--- src/rtl/mult_issue.sv ---
// mult_issue: operand FIFO + issue sequencer in front of the sequential
// multiplier `mult`; captures its product into a valid/ready output register.
//
// Ports:
//   clk, rst                  clock, async active-high reset
//   in_valid/in_ready         operand pair handshake (in_multiplicand, in_multiplier)
//   out_valid/out_ready       product handshake (out_result, 2*WIDTH bits)
//   mult_multiplicand/_multiplier/_enable -> mult ; mult_done/_result <- mult
//   busy                      state not IDLE or FIFO non-empty
//   timeout_err               sticky: an operation was dropped by the watchdog
module mult_issue #(
  parameter int WIDTH   = 32,
  parameter int DEPTH   = 4,
  parameter int TIMEOUT = 127
) (
  input  logic               clk,
  input  logic               rst,
  input  logic               in_valid,
  output logic               in_ready,
  input  logic [WIDTH-1:0]   in_multiplicand,
  input  logic [WIDTH-1:0]   in_multiplier,
  output logic               out_valid,
  input  logic               out_ready,
  output logic [2*WIDTH-1:0] out_result,
  output logic [WIDTH-1:0]   mult_multiplicand,
  output logic [WIDTH-1:0]   mult_multiplier,
  output logic               mult_enable,
  input  logic               mult_done,
  input  logic [2*WIDTH-1:0] mult_result,
  output logic               busy,
  output logic               timeout_err
);

  localparam int AW = $clog2(DEPTH);
  localparam int CW = AW + 1;
  localparam int TW = $clog2(TIMEOUT + 1);

  typedef enum logic [1:0] {IDLE, ISSUE, WAIT} state_t;

  state_t state_q, state_d;

  logic [WIDTH-1:0]   fa_q [DEPTH];
  logic [WIDTH-1:0]   fb_q [DEPTH];
  logic [AW-1:0]      wr_q, wr_d;
  logic [AW-1:0]      rd_q, rd_d;
  logic [CW-1:0]      cnt_q, cnt_d;
  logic [TW-1:0]      wd_q, wd_d;
  logic [WIDTH-1:0]   opa_q, opa_d;
  logic [WIDTH-1:0]   opb_q, opb_d;
  logic [2*WIDTH-1:0] res_q, res_d;
  logic               ov_q, ov_d;
  logic               terr_q, terr_d;

  logic push, pop, empty, start, in_wait, wd_hit;

  // in_ready looks only at the count, so a same-cycle pop never
  // opens a slot while full.
  assign in_ready = (cnt_q < CW'(DEPTH));
  assign push     = in_valid && in_ready;
  assign empty    = (cnt_q == '0);
  assign in_wait  = (state_q == WAIT);
  // wd_q counts completed WAIT cycles; this is the TIMEOUT-th one.
  assign wd_hit   = (wd_q == TW'(TIMEOUT - 1));
  assign pop      = in_wait && (mult_done || wd_hit);
  // Only start when the output register is free or being drained now.
  assign start    = (state_q == IDLE) && !empty && (!ov_q || out_ready);

  // State register
  always_ff @(posedge clk or posedge rst) begin
    if (rst) state_q <= IDLE;
    else     state_q <= state_d;
  end

  // Next-state logic
  always_comb begin
    state_d = state_q;
    unique case (state_q)
      IDLE:    if (start) state_d = ISSUE;
      ISSUE:   state_d = WAIT;
      WAIT:    if (mult_done || wd_hit) state_d = IDLE;
      default: state_d = IDLE;
    endcase
  end

  // Outputs
  always_comb begin
    mult_enable       = (state_q == ISSUE);
    mult_multiplicand = opa_q;
    mult_multiplier   = opb_q;
    out_valid         = ov_q;
    out_result        = res_q;
    timeout_err       = terr_q;
    busy              = (state_q != IDLE) || !empty;
  end

  // Datapath next-state
  always_comb begin
    wr_d   = push ? wr_q + AW'(1) : wr_q;
    rd_d   = pop  ? rd_q + AW'(1) : rd_q;
    cnt_d  = cnt_q + CW'(push) - CW'(pop);
    opa_d  = start ? fa_q[rd_q] : opa_q;
    opb_d  = start ? fb_q[rd_q] : opb_q;
    wd_d   = wd_q;
    if (state_q == ISSUE) wd_d = '0;
    else if (in_wait)     wd_d = wd_q + TW'(1);
    ov_d   = ov_q && !out_ready;
    res_d  = res_q;
    if (in_wait && mult_done) begin
      ov_d  = 1'b1;
      res_d = mult_result;
    end
    // done wins over a simultaneous watchdog expiry
    terr_d = terr_q || (in_wait && !mult_done && wd_hit);
  end

  // FIFO storage needs no reset; the count qualifies it.
  always_ff @(posedge clk) begin
    if (push) begin
      fa_q[wr_q] <= in_multiplicand;
      fb_q[wr_q] <= in_multiplier;
    end
  end

  always_ff @(posedge clk or posedge rst) begin
    if (rst) begin
      wr_q   <= '0;
      rd_q   <= '0;
      cnt_q  <= '0;
      wd_q   <= '0;
      opa_q  <= '0;
      opb_q  <= '0;
      res_q  <= '0;
      ov_q   <= 1'b0;
      terr_q <= 1'b0;
    end else begin
      wr_q   <= wr_d;
      rd_q   <= rd_d;
      cnt_q  <= cnt_d;
      wd_q   <= wd_d;
      opa_q  <= opa_d;
      opb_q  <= opb_d;
      res_q  <= res_d;
      ov_q   <= ov_d;
      terr_q <= terr_d;
    end
  end

endmodule

--- config.mk ---
export PLATFORM = asap7
export DESIGN_NAME = mult_issue
export DESIGN_NICKNAME = d
export VERILOG_FILES = /design/src/rtl/mult_issue.sv
export SDC_FILE = /design/constraint.sdc
export NUM_CORES = 1
export LEC_CHECK = 0
export BUFFER_PORTS_ARGS = -buffer_cell BUFx2_ASAP7_75t_R
export CORE_AREA = 1.5 1.5 33.8 17.9
export CORNER = WC
export CTS_CLUSTER_DIAMETER = 50
export DETAILED_ROUTE_END_ITERATION = 7
export DIE_AREA = 0 0 35.3 19.4
export GPL_TIMING_DRIVEN = 0
export PLACE_DENSITY = 0.76
export SYNTH_ARGS = -nofsm -noshare
export SYNTH_HDL_FRONTEND = slang
export SYNTH_SLANG_ARGS = --single-unit
--- constraint.sdc ---
# times in ps, capacitances in fF
create_clock -name clk -period 1000 [get_ports clk]
set_clock_uncertainty 10 [all_clocks]
set_input_delay 150 -clock clk [delete_from_list [all_inputs] [get_ports clk]]
set_output_delay 150 -clock clk [all_outputs]
set_load 0.5 [all_outputs]
==> results of run 1 <==
-- final timing paths --
check / slack, ps / end / cells past startpoint
hold reg to reg: 73 / timeout_err / 1
setup / recovery: 439 / busy / 4
min in group clk: 38 / out_result[5] / 2
max in group asynchronous: 776 / mult_multiplicand[3] / 4
hold / removal: 25 / out_result[60] / 2
setup reg to reg: 477 / cnt_q[2] / 8
-- cell usage in the layout (no fill, tap or decap), types with 3 or more instances in the layout --
cell and count:
NAND2x1 326, AND3x1 10, BUFx16f 22, OR3x1 72
DFFHQNx1 256, OR4x1 4, OA211x2 133, NOR2x1 133
BUFx8 3, TIEHIx1 146, BUFx12f 7, AO21x1 138
XNOR2x2 5, BUFx4f 13, INVx3 6, OR2x2 3
BUFx6f 3, BUFx2 341, OA21x2 256, OAI21x1 5
DFFASRHQNx1 146, INVx1 276, BUFx3 37
-- layer usage --
layer  track usage (%)  vias up  share of wire (%)
M2                27.2    10100                 39
M1                   -     6837                  -
M4                3.07      295                 12
M6                   0        0              0.032
M3                19.2     1419                 43
M7                   0        -                  0
M5                3.04        4                5.2
-- state kept, by name, indices dropped and copies added, names as in the netlist, 2 cells and up --
register and flops:
wd_q 7, rd_q 2, wr_q 2, mult_multiplier 32
fa_q 128, fb_q 128, cnt_q 3, state_q 2
out_result 64, mult_multiplicand 32
-- power by group through the flow --
stage	clock network (µW)	logic, µW	registers [µW]
after global routing	266	970	829
after CTS	255	924	818
final	254	925	818
after global placement	0	904	829
after detailed placement	0	919	829
after floorplan	0	742	818
-- area by class of cell --
| type | count | share of cell area [%] |
|---|---|---|
| clock buffer | 28 | 2.50 |
| timing repair buffer | 269 | 6.89 |
| tie | 146 | 2.14 |
| multi-input combinational | 1098 | 35.0 |
| sequential | 402 | 43.5 |
| buffer | 132 | 4.06 |
| inverter | 278 | 4.09 |
| clock inverter | 9 | 0.332 |
| tap | 151 | 1.47 |
-- critical path, stage by stage, from the launching register on --
cell and delay, ps:
DFFASRHQNx1 126, AND3x1 61, AND3x1 39, INVx1 15
BUFx2 29
-- cells by family after synthesis --
logic type / synth area share [%]
xor gates and xnor gates: 0.309
AOI/OAI and AO/OA: 21.2
adders and majority gates: 0.0788
buffers and inverters: 9.38
and+or+nand+nor: 18.9
other: 0.0169
DFF: 50.2
-- stage by stage --
stage                     hold slack, ps  std cells  instance area [µm²]  setup slack (ps)  util [%]
final                               25.2       2513                  299               439      57.3
after global routing                20.2       2513                  299               423      57.3
after CTS                           22.9       2513                  299               435      57.3
after detailed placement            73.7       2476                  291               442      55.6
after global placement              72.3       2472                  289              -131      55.4
after floorplan                     67.6       2056                  266               143         -
==> impl_metrics.csv, run 1 <==
group,metric,value,unit
status,status,"finished clean",
cts,clockRootBuffer,"BUFx8",
routing,first_pass_iters,4,
setup_path,cp.required,840,ps
synthesis,synth.top_cell.area_share,28.8,%
global_routing,grt_pass1_vias,16500,
hold_path,hp-class,"input pin to asynchronous set/reset pin",
floorplanning,rows,60,
synthesis,syn-cell-area,259,µm²
synthesis,yosysMostFrequentCell,"NAND2x1",
setup_path,cp.arrival,401,ps
routing,drc,0,
routing,wl_per_cell,2.49,µm
pwr,power.switching,656,µW
setup_path,r2r_start,"wd_q[4]",
cts,numCtsBuffers,21,
routing,wl_m4,771,µm
timing,post-route-period-util,56.1,%
run,maxCapViolations,0,
timing,tns,0,ps
cts,insertion_delay,133,ps
placed_design,gp_congestion,0.577,
setup_path,path_class,"flip-flop to output pin",
timing,fmax,1780,MHz
timing,period_needed,561,ps
layout,seq_area,130,µm²
global_routing,grt_pass1_wl,9.34,mm
timing,rsz0062_at_grt,"false",
pwr,p_per_area,6680,nW/µm²
pwr,p_seq_share,41.0,%
placed_design,place_hpwl,4.69,mm
setup_path,crit_fanout,6,
cts,path_clk_slew,28,ps
synthesis,synth_seq_cells,402,
pwr,power.ir.vdd_worst,2.69,mV
cts,ctsResizeCount,0,
setup_path,critPathLaunchType,"flip-flop",
pwr,p_clk_share,12.7,%
routing,dr.first_iter.drc_count,431,
synthesis,yosysWarningCount,1,
synthesis,yosysTopAreaCell,"DFFHQNx1",
layout,area_growth_syn_to_layout,15.4,%
routing,m2_length,2.45,mm
routing,routed_wl,6.26,mm
floorplanning,initial_core_util,49.6,%
synthesis,synth_seq_area_share,50.2,%
placed_design,numPortBuffers,265,
pwr,total_power,2000,µW
layout,antenna_cells,0,
routing,vias,18700,
synthesis,synth_top_flop_cell,"DFFHQNx1",
floorplanning,coreArea,522,µm²
synthesis,synth_commonest_cells,"326 x NAND2x1, 277 x INVx1, 256 x DFFHQNx1, 256 x OA21x2, 146 x DFFASRHQNx1",
layout,final.fill_count,2645,
cts,cts_setup_buffers,0,
global_routing,grt.overflow.total,0,
timing,drv_slew,0,
pwr,cellLeakagePower,3.08,µW
global_routing,track_usage,10.6,%
synthesis,async_flop_share,36.3,%
cts,cts_tree,"done",
floorplanning,die_area,685,µm²
pwr,p_comb_share,46.3,%
timing,tightest_slew,116,ps
routing,drt-vias-per-instance,7.43,
floorplanning,die_h,19.4,µm
layout,drive_gt1_share,35.7,%
cts,clock_sinks,402,
synthesis,synth_cell_types,31,
layout,multi_input_area,105,µm²
synthesis,syn_avg_cell_area,0.136,µm²
global_routing,grt_max_degree,37,
floorplanning,die_width,35.3,µm
synthesis,yosys-top-cells-area,"DFFHQNx1 29%, DFFASRHQNx1 21%, NAND2x1 11%",
routing,ant_nets,0,
pwr,intPower,1340,µW
timing,hold_viol_final,0,
timing,max-slew-margin-rel,63.8,%
synthesis,syn_inst,1911,
routing,wl_m3,2.70,mm
pwr,switching_share,32.8,%
timing,report.final.setup_viol,0,
layout,fin_nets,2482,
cts,cts_max_level,1,
floorplanning,ioPinCount,266,
cts,clockBufferDepth,3,
cts,ctsHoldBuffers,0,
setup_path,cp-end-kind,"output pin",
setup_path,crit_path_start,"cnt_q[2]",
(Power assumes the default switching activity.)
==> run 2: changes to the inputs <==
- PLACE_DENSITY: 0.76 -> 0.79
- clock period: 1000 -> 460 ps (I/O delays scaled with it)
==> impl_metrics.csv, run 2 (synthesis results as in run 1) <==
group,metric,value,unit
timing,post-route-period-util,101,%
timing,tightest_slew,167,ps
pwr,p_comb_share,47.1,%
timing,rsz0062_at_grt,"true",
cts,clockRootBuffer,"BUFx8",
placed_design,numPortBuffers,265,
floorplanning,initial_core_util,49.6,%
setup_path,cp-end-kind,"flip-flop",
layout,drive_gt1_share,42.8,%
cts,path_clk_slew,26,ps
global_routing,track_usage,11.3,%
timing,report.final.setup_viol,1,
routing,drt-vias-per-instance,7.24,
global_routing,grt_pass1_vias,18700,
placed_design,place_ws,-57.0,ps
layout,antenna_cells,0,
routing,first_pass_iters,5,
timing,fin_hold_ws,2.49,ps
layout,fin_nets,2768,
global_routing,grt_max_degree,54,
routing,ant_nets,0,
setup_path,crit_family,"XOR/XNOR gates",
pwr,p_seq_share,40.3,%
setup_path,r2r_start,"wd_q[3]",
global_routing,grt.overflow.total,0,
routing,dr.first_iter.drc_count,413,
pwr,power.switching,1460,µW
pwr,cellLeakagePower,3.36,µW
setup_path,crit_path_start,"wd_q[3]",
cts,cts_max_level,1,
setup_path,cp.arrival,561,ps
routing,vias,20300,
pwr,switching_share,33.0,%
setup_path,critPathLaunchType,"flip-flop",
pwr,power.ir.vdd_worst,6.00,mV
cts,numCtsBuffers,21,
timing,drv_slew,0,
placed_design,place_hpwl,4.75,mm
setup_path,cp_cell_sequence,"OR4x1 > OA31x2 > BUFx3 > OAI21x1 > AOI21x1 > FAx1 > XNOR2x2 > XNOR2x2",
layout,layout_common_cells,"620 x BUFx2, 324 x NAND2x1, 273 x INVx1",
status,status,"finished, violations left",
floorplanning,die_width,35.3,µm
setup_path,cp.required,555,ps
setup_path,path_class,"flip-flop to flip-flop",
timing,fmax,2150,MHz
floorplanning,ioPinCount,266,
run,maxCapViolations,0,
routing,drc,0,
setup_path,worst_path_largest_cell_delay,100,ps
cts,insertion_delay,132,ps
placed_design,gp_congestion,0.588,
setup_path,crit_fanout,2,
timing,period_needed,466,ps
timing,hold_viol_final,0,
pwr,intPower,2950,µW
setup_path,cp_num_buf_inv,1,
setup_path,cp_slowest_cell,"DFFASRHQNx1",
floorplanning,die_h,19.4,µm
routing,routed_wl,6.61,mm
cts,clockBufferDepth,3,
floorplanning,rows,60,
pwr,p_per_area,13800,nW/µm²
setup_path,crit_top_cell,"XNOR2x2",
cts,clock_sinks,402,
layout,final_common_cell,"BUFx2",
cts,cts_tree,"done",
timing,layout_setup_ws,-5.56,ps
layout,area_growth_syn_to_layout,23.5,%
floorplanning,die_area,685,µm²
layout,final.fill_count,2571,
hold_path,hp-class,"input pin to flip-flop",
floorplanning,coreArea,522,µm²
routing,wl_per_cell,2.36,µm
hold_path,hp-start,"in_multiplicand[15]",
pwr,p_clk_share,12.6,%
status,failed_checks,"negative setup slack",
timing,max-slew-margin-rel,47.7,%
global_routing,grt_pass1_wl,10.1,mm
[run 2: cell count changes in the layout (fill, tap and decap cells not counted), moves of 2 or more]
cell / previous run / this run
BUFx8: 3 / 5
INVx1: 276 / 273
BUFx6f: 3 / 5
NAND2x2: 0 / 2
INVx2: 1 / 5
BUFx24: 1 / 3
BUFx2: 341 / 620
BUFx16f: 22 / 18
BUFx3: 37 / 45
NAND2x1: 326 / 324
[run 2: path summary, 6_finish.rpt]
| check | end | slack [ps] | cells after the start |
|---|---|---|---|
| worst max-delay path | cnt_q[2] | -6 | 8 |
| worst max register to register | cnt_q[2] | -6 | 8 |
| worst min register to register | timeout_err | 73 | 1 |
| max in group asynchronous | mult_multiplicand[9] | 258 | 5 |
| min in group asynchronous | out_result[59] | 10 | 4 |
| worst min-delay path | fa_q[0][15] | 2 | 3 |
[run 2: area by class of cell]
cell class	count	area [µm²]	area share, %
Sequential cell	402	130	40.6
Multi-Input combinational cell	1098	105	32.8
Timing Repair Buffer	557	41.4	12.9
Inverter	278	12.3	3.84
Buffer	130	12.3	3.83
Clock buffer	29	7.54	2.35
Tie cell	146	6.39	2.00
Tap cell	151	4.40	1.38
Clock inverter	8	0.919	0.287
[run 2: power by group through the flow]
stage	clock network (µW)	logic (µW)	registers, µW
CTS	558	2060	1770
global placement	0	1960	1800
detailed placement	0	2000	1800
finish	556	2070	1770
global route	579	2170	1800
floorplan	0	1610	1770
[run 2: what timing repair did]
item,in CTS,in global routing
pin swaps,5,9
endpoints found under the setup margin,89,69
setup buffers,15,3
resized for setup,5,12
hold buffers,272,0
gates cloned,0,0
endpoints found under the hold margin,374,0
[run 2: tightest hold or removal path, cell delays in order]
cell    delay, ps
BUFx2          26
BUFx2          34
AO21x1         34
[run 2: metal layers]
metal	track usage, %	wire length, µm
M7	0	0
M6	0.0446	3
M5	2.30	261
M4	2.66	819
M3	22.2	3070
M2	27.9	2450
[run 2: stage by stage]
step,area [µm²],power [µW],utilization [%],cells,TNS (ps)
floorplan,266,3390,-,2056,-39.3
global placement,289,3760,55.4,2472,-15624
detailed placement,290,3800,55.6,2474,-115
CTS,320,4390,61.2,2797,-11.4
global route,320,4540,61.3,2799,-30.7
finish,320,4410,61.3,2799,-5.56
==> run 3: changes to the inputs <==
- CORE_AREA: 1.5 1.5 33.8 17.9 -> 1.5 1.5 40.1 21.1
- DIE_AREA: 0 0 35.3 19.4 -> 0 0 41.6 22.6
- PLACE_DENSITY: 0.79 -> 0.6
==> impl_metrics.csv, run 3 (synthesis results as in run 1) <==
group,metric,value,unit
setup_path,critPathLaunchType,"flip-flop",
setup_path,endpoint,"cnt_q[2]",
setup_path,crit_fanout,3,
cts,numCtsBuffers,22,
pwr,p_per_area,13900,nW/µm²
placed_design,numPortBuffers,265,
floorplanning,ioPinCount,266,
timing,post-route-period-util,102,%
global_routing,grt_max_degree,51,
floorplanning,coreArea,750,µm²
setup_path,cp.arrival,570,ps
layout,layout_common_cells,"607 x BUFx2, 325 x NAND2x1, 275 x INVx1",
routing,drc,0,
placed_design,gp_congestion,0.569,
setup_path,crit_path_start,"wd_q[3]",
routing,first_pass_iters,4,
cts,path_clk_slew,28,ps
timing,report.final.setup_viol,3,
floorplanning,die_width,41.6,µm
cts,cts_max_level,1,
timing,max-slew-margin-rel,47.7,%
global_routing,grt.overflow.total,0,
global_routing,grt_pass1_wl,10.4,mm
floorplanning,initial_core_util,34.6,%
hold_path,worstHoldPathCells,4,
layout,antenna_cells,0,
pwr,power.ir.vdd_worst,4.84,mV
timing,period_needed,470,ps
layout,seq_area,130,µm²
timing,hold_viol_final,0,
floorplanning,rows,72,
global_routing,grt_pass1_vias,18300,
routing,wl_per_cell,2.50,µm
global_routing,track_usage,8.79,%
layout,fin_nets,2769,
floorplanning,die_area,940,µm²
timing,fin_hold_ws,6.05,ps
pwr,cellLeakagePower,3.45,µW
cts,clockRootBuffer,"BUFx8",
timing,rsz0062_at_grt,"true",
layout,multi_input_area,105,µm²
setup_path,rrSetupSlack,-10,ps
layout,drive_gt1_share,42.9,%
cts,clock_sinks,402,
timing,drv_slew,0,
routing,vias,20000,
floorplanning,die_h,22.6,µm
routing,ant_nets,0,
routing,routed_wl,7.08,mm
cts,cts_tree,"done",
timing,tns,-19.6,ps
setup_path,cp-end-kind,"flip-flop",
placed_design,place_hpwl,5.17,mm
status,failed_checks,"negative setup slack",
cts,insertion_delay,138,ps
layout,final.fill_count,3653,
timing,tightest_slew,167,ps
setup_path,cp.required,560,ps
hold_path,hp-class,"input pin to flip-flop",
layout,final_common_cell,"BUFx2",
setup_path,path_class,"flip-flop to flip-flop",
routing,drt-vias-per-instance,7.05,
routing,dr.first_iter.drc_count,425,
setup_path,rr_endpoint,"cnt_q[2]",
timing,layout_setup_ws,-10.5,ps
setup_path,r2r_cells,8,
status,status,"finished, violations left",
run,maxCapViolations,0,
timing,fmax,2130,MHz
cts,clockBufferDepth,3,
layout,area_growth_syn_to_layout,25.0,%
setup_path,r2r_start,"wd_q[3]",
placed_design,place_ws,-59.3,ps
run 3: changes by cell type in the layout (fill, tap and decap cells not counted), sizes merged:
cell	change
BUF	+4
CKINVDC	+1
INV	-2
run 3: what timing repair did:
action	in CTS	in global routing
setup buffers	13	4
setup endpoints to repair	103	111
hold buffers	265	7
gates resized for setup	4	36
pin swaps	6	4
hold endpoints to repair	428	7
run 3: area by class of cell:
type	count	share of cell area (%)
clock buffer	33	2.96
inverter	278	3.78
tap	181	1.63
timing repair buffer	557	12.9
multi-input combinational	1098	32.4
clock inverter	7	0.324
tie	146	1.97
sequential	402	40.1
buffer	130	3.94
run 3: metrics by stage:
step | power [µW] | instance area [µm²] | utilization (%) | instances
CTS | 4500 | 323 | 43.0 | 2822
finish | 4510 | 324 | 43.2 | 2832
global placement | 3800 | 290 | 38.7 | 2502
floorplan | 3390 | 266 | - | 2056
global route | 4670 | 324 | 43.2 | 2832
detailed placement | 3820 | 291 | 38.9 | 2505
run 3: worst min path at each step:
| stage | from | slack (ps) | end |
|---|---|---|---|
| CTS | mult_result[1] | 0.9 | out_result[1] |
| global placement | timeout_err | 72 | timeout_err |
| floorplan | timeout_err | 68 | timeout_err |
| detailed placement | timeout_err | 75 | timeout_err |
| finish | mult_result[2] | 6 | out_result[2] |
| global route | mult_result[51] | 0.2 | out_result[51] |
run 3: power breakdown:
group	total, µW	switching [µW]	internal (µW)
Combinational	2090	920	1170
Sequential	1770	259	1510
Clock	647	291	355
Total	4510	1470	3030
run 3: worst max-delay path: stages (launching register included):
cell         delay, ps
DFFASRHQNx1        102
OR4x1               69
OA31x2              47
BUFx6f              30
OAI21x1             19
AOI21x1             20
FAx1                38
XNOR2x2             65
XNOR2x2             42
run 3: per-layer routing:
layer | track usage [%] | vias to the layer above | part of all wire [%] | wire, µm
M1 | - | 7413 | - | -
M2 | 22.6 | 11000 | 44 | 3090
M3 | 16.2 | 1217 | 43 | 3070
M4 | 2.31 | 277 | 8.6 | 608
M5 | 1.96 | 10 | 4.1 | 292
M6 | 0.117 | 0 | 0.14 | 10
M7 | 0 | - | 0 | 0
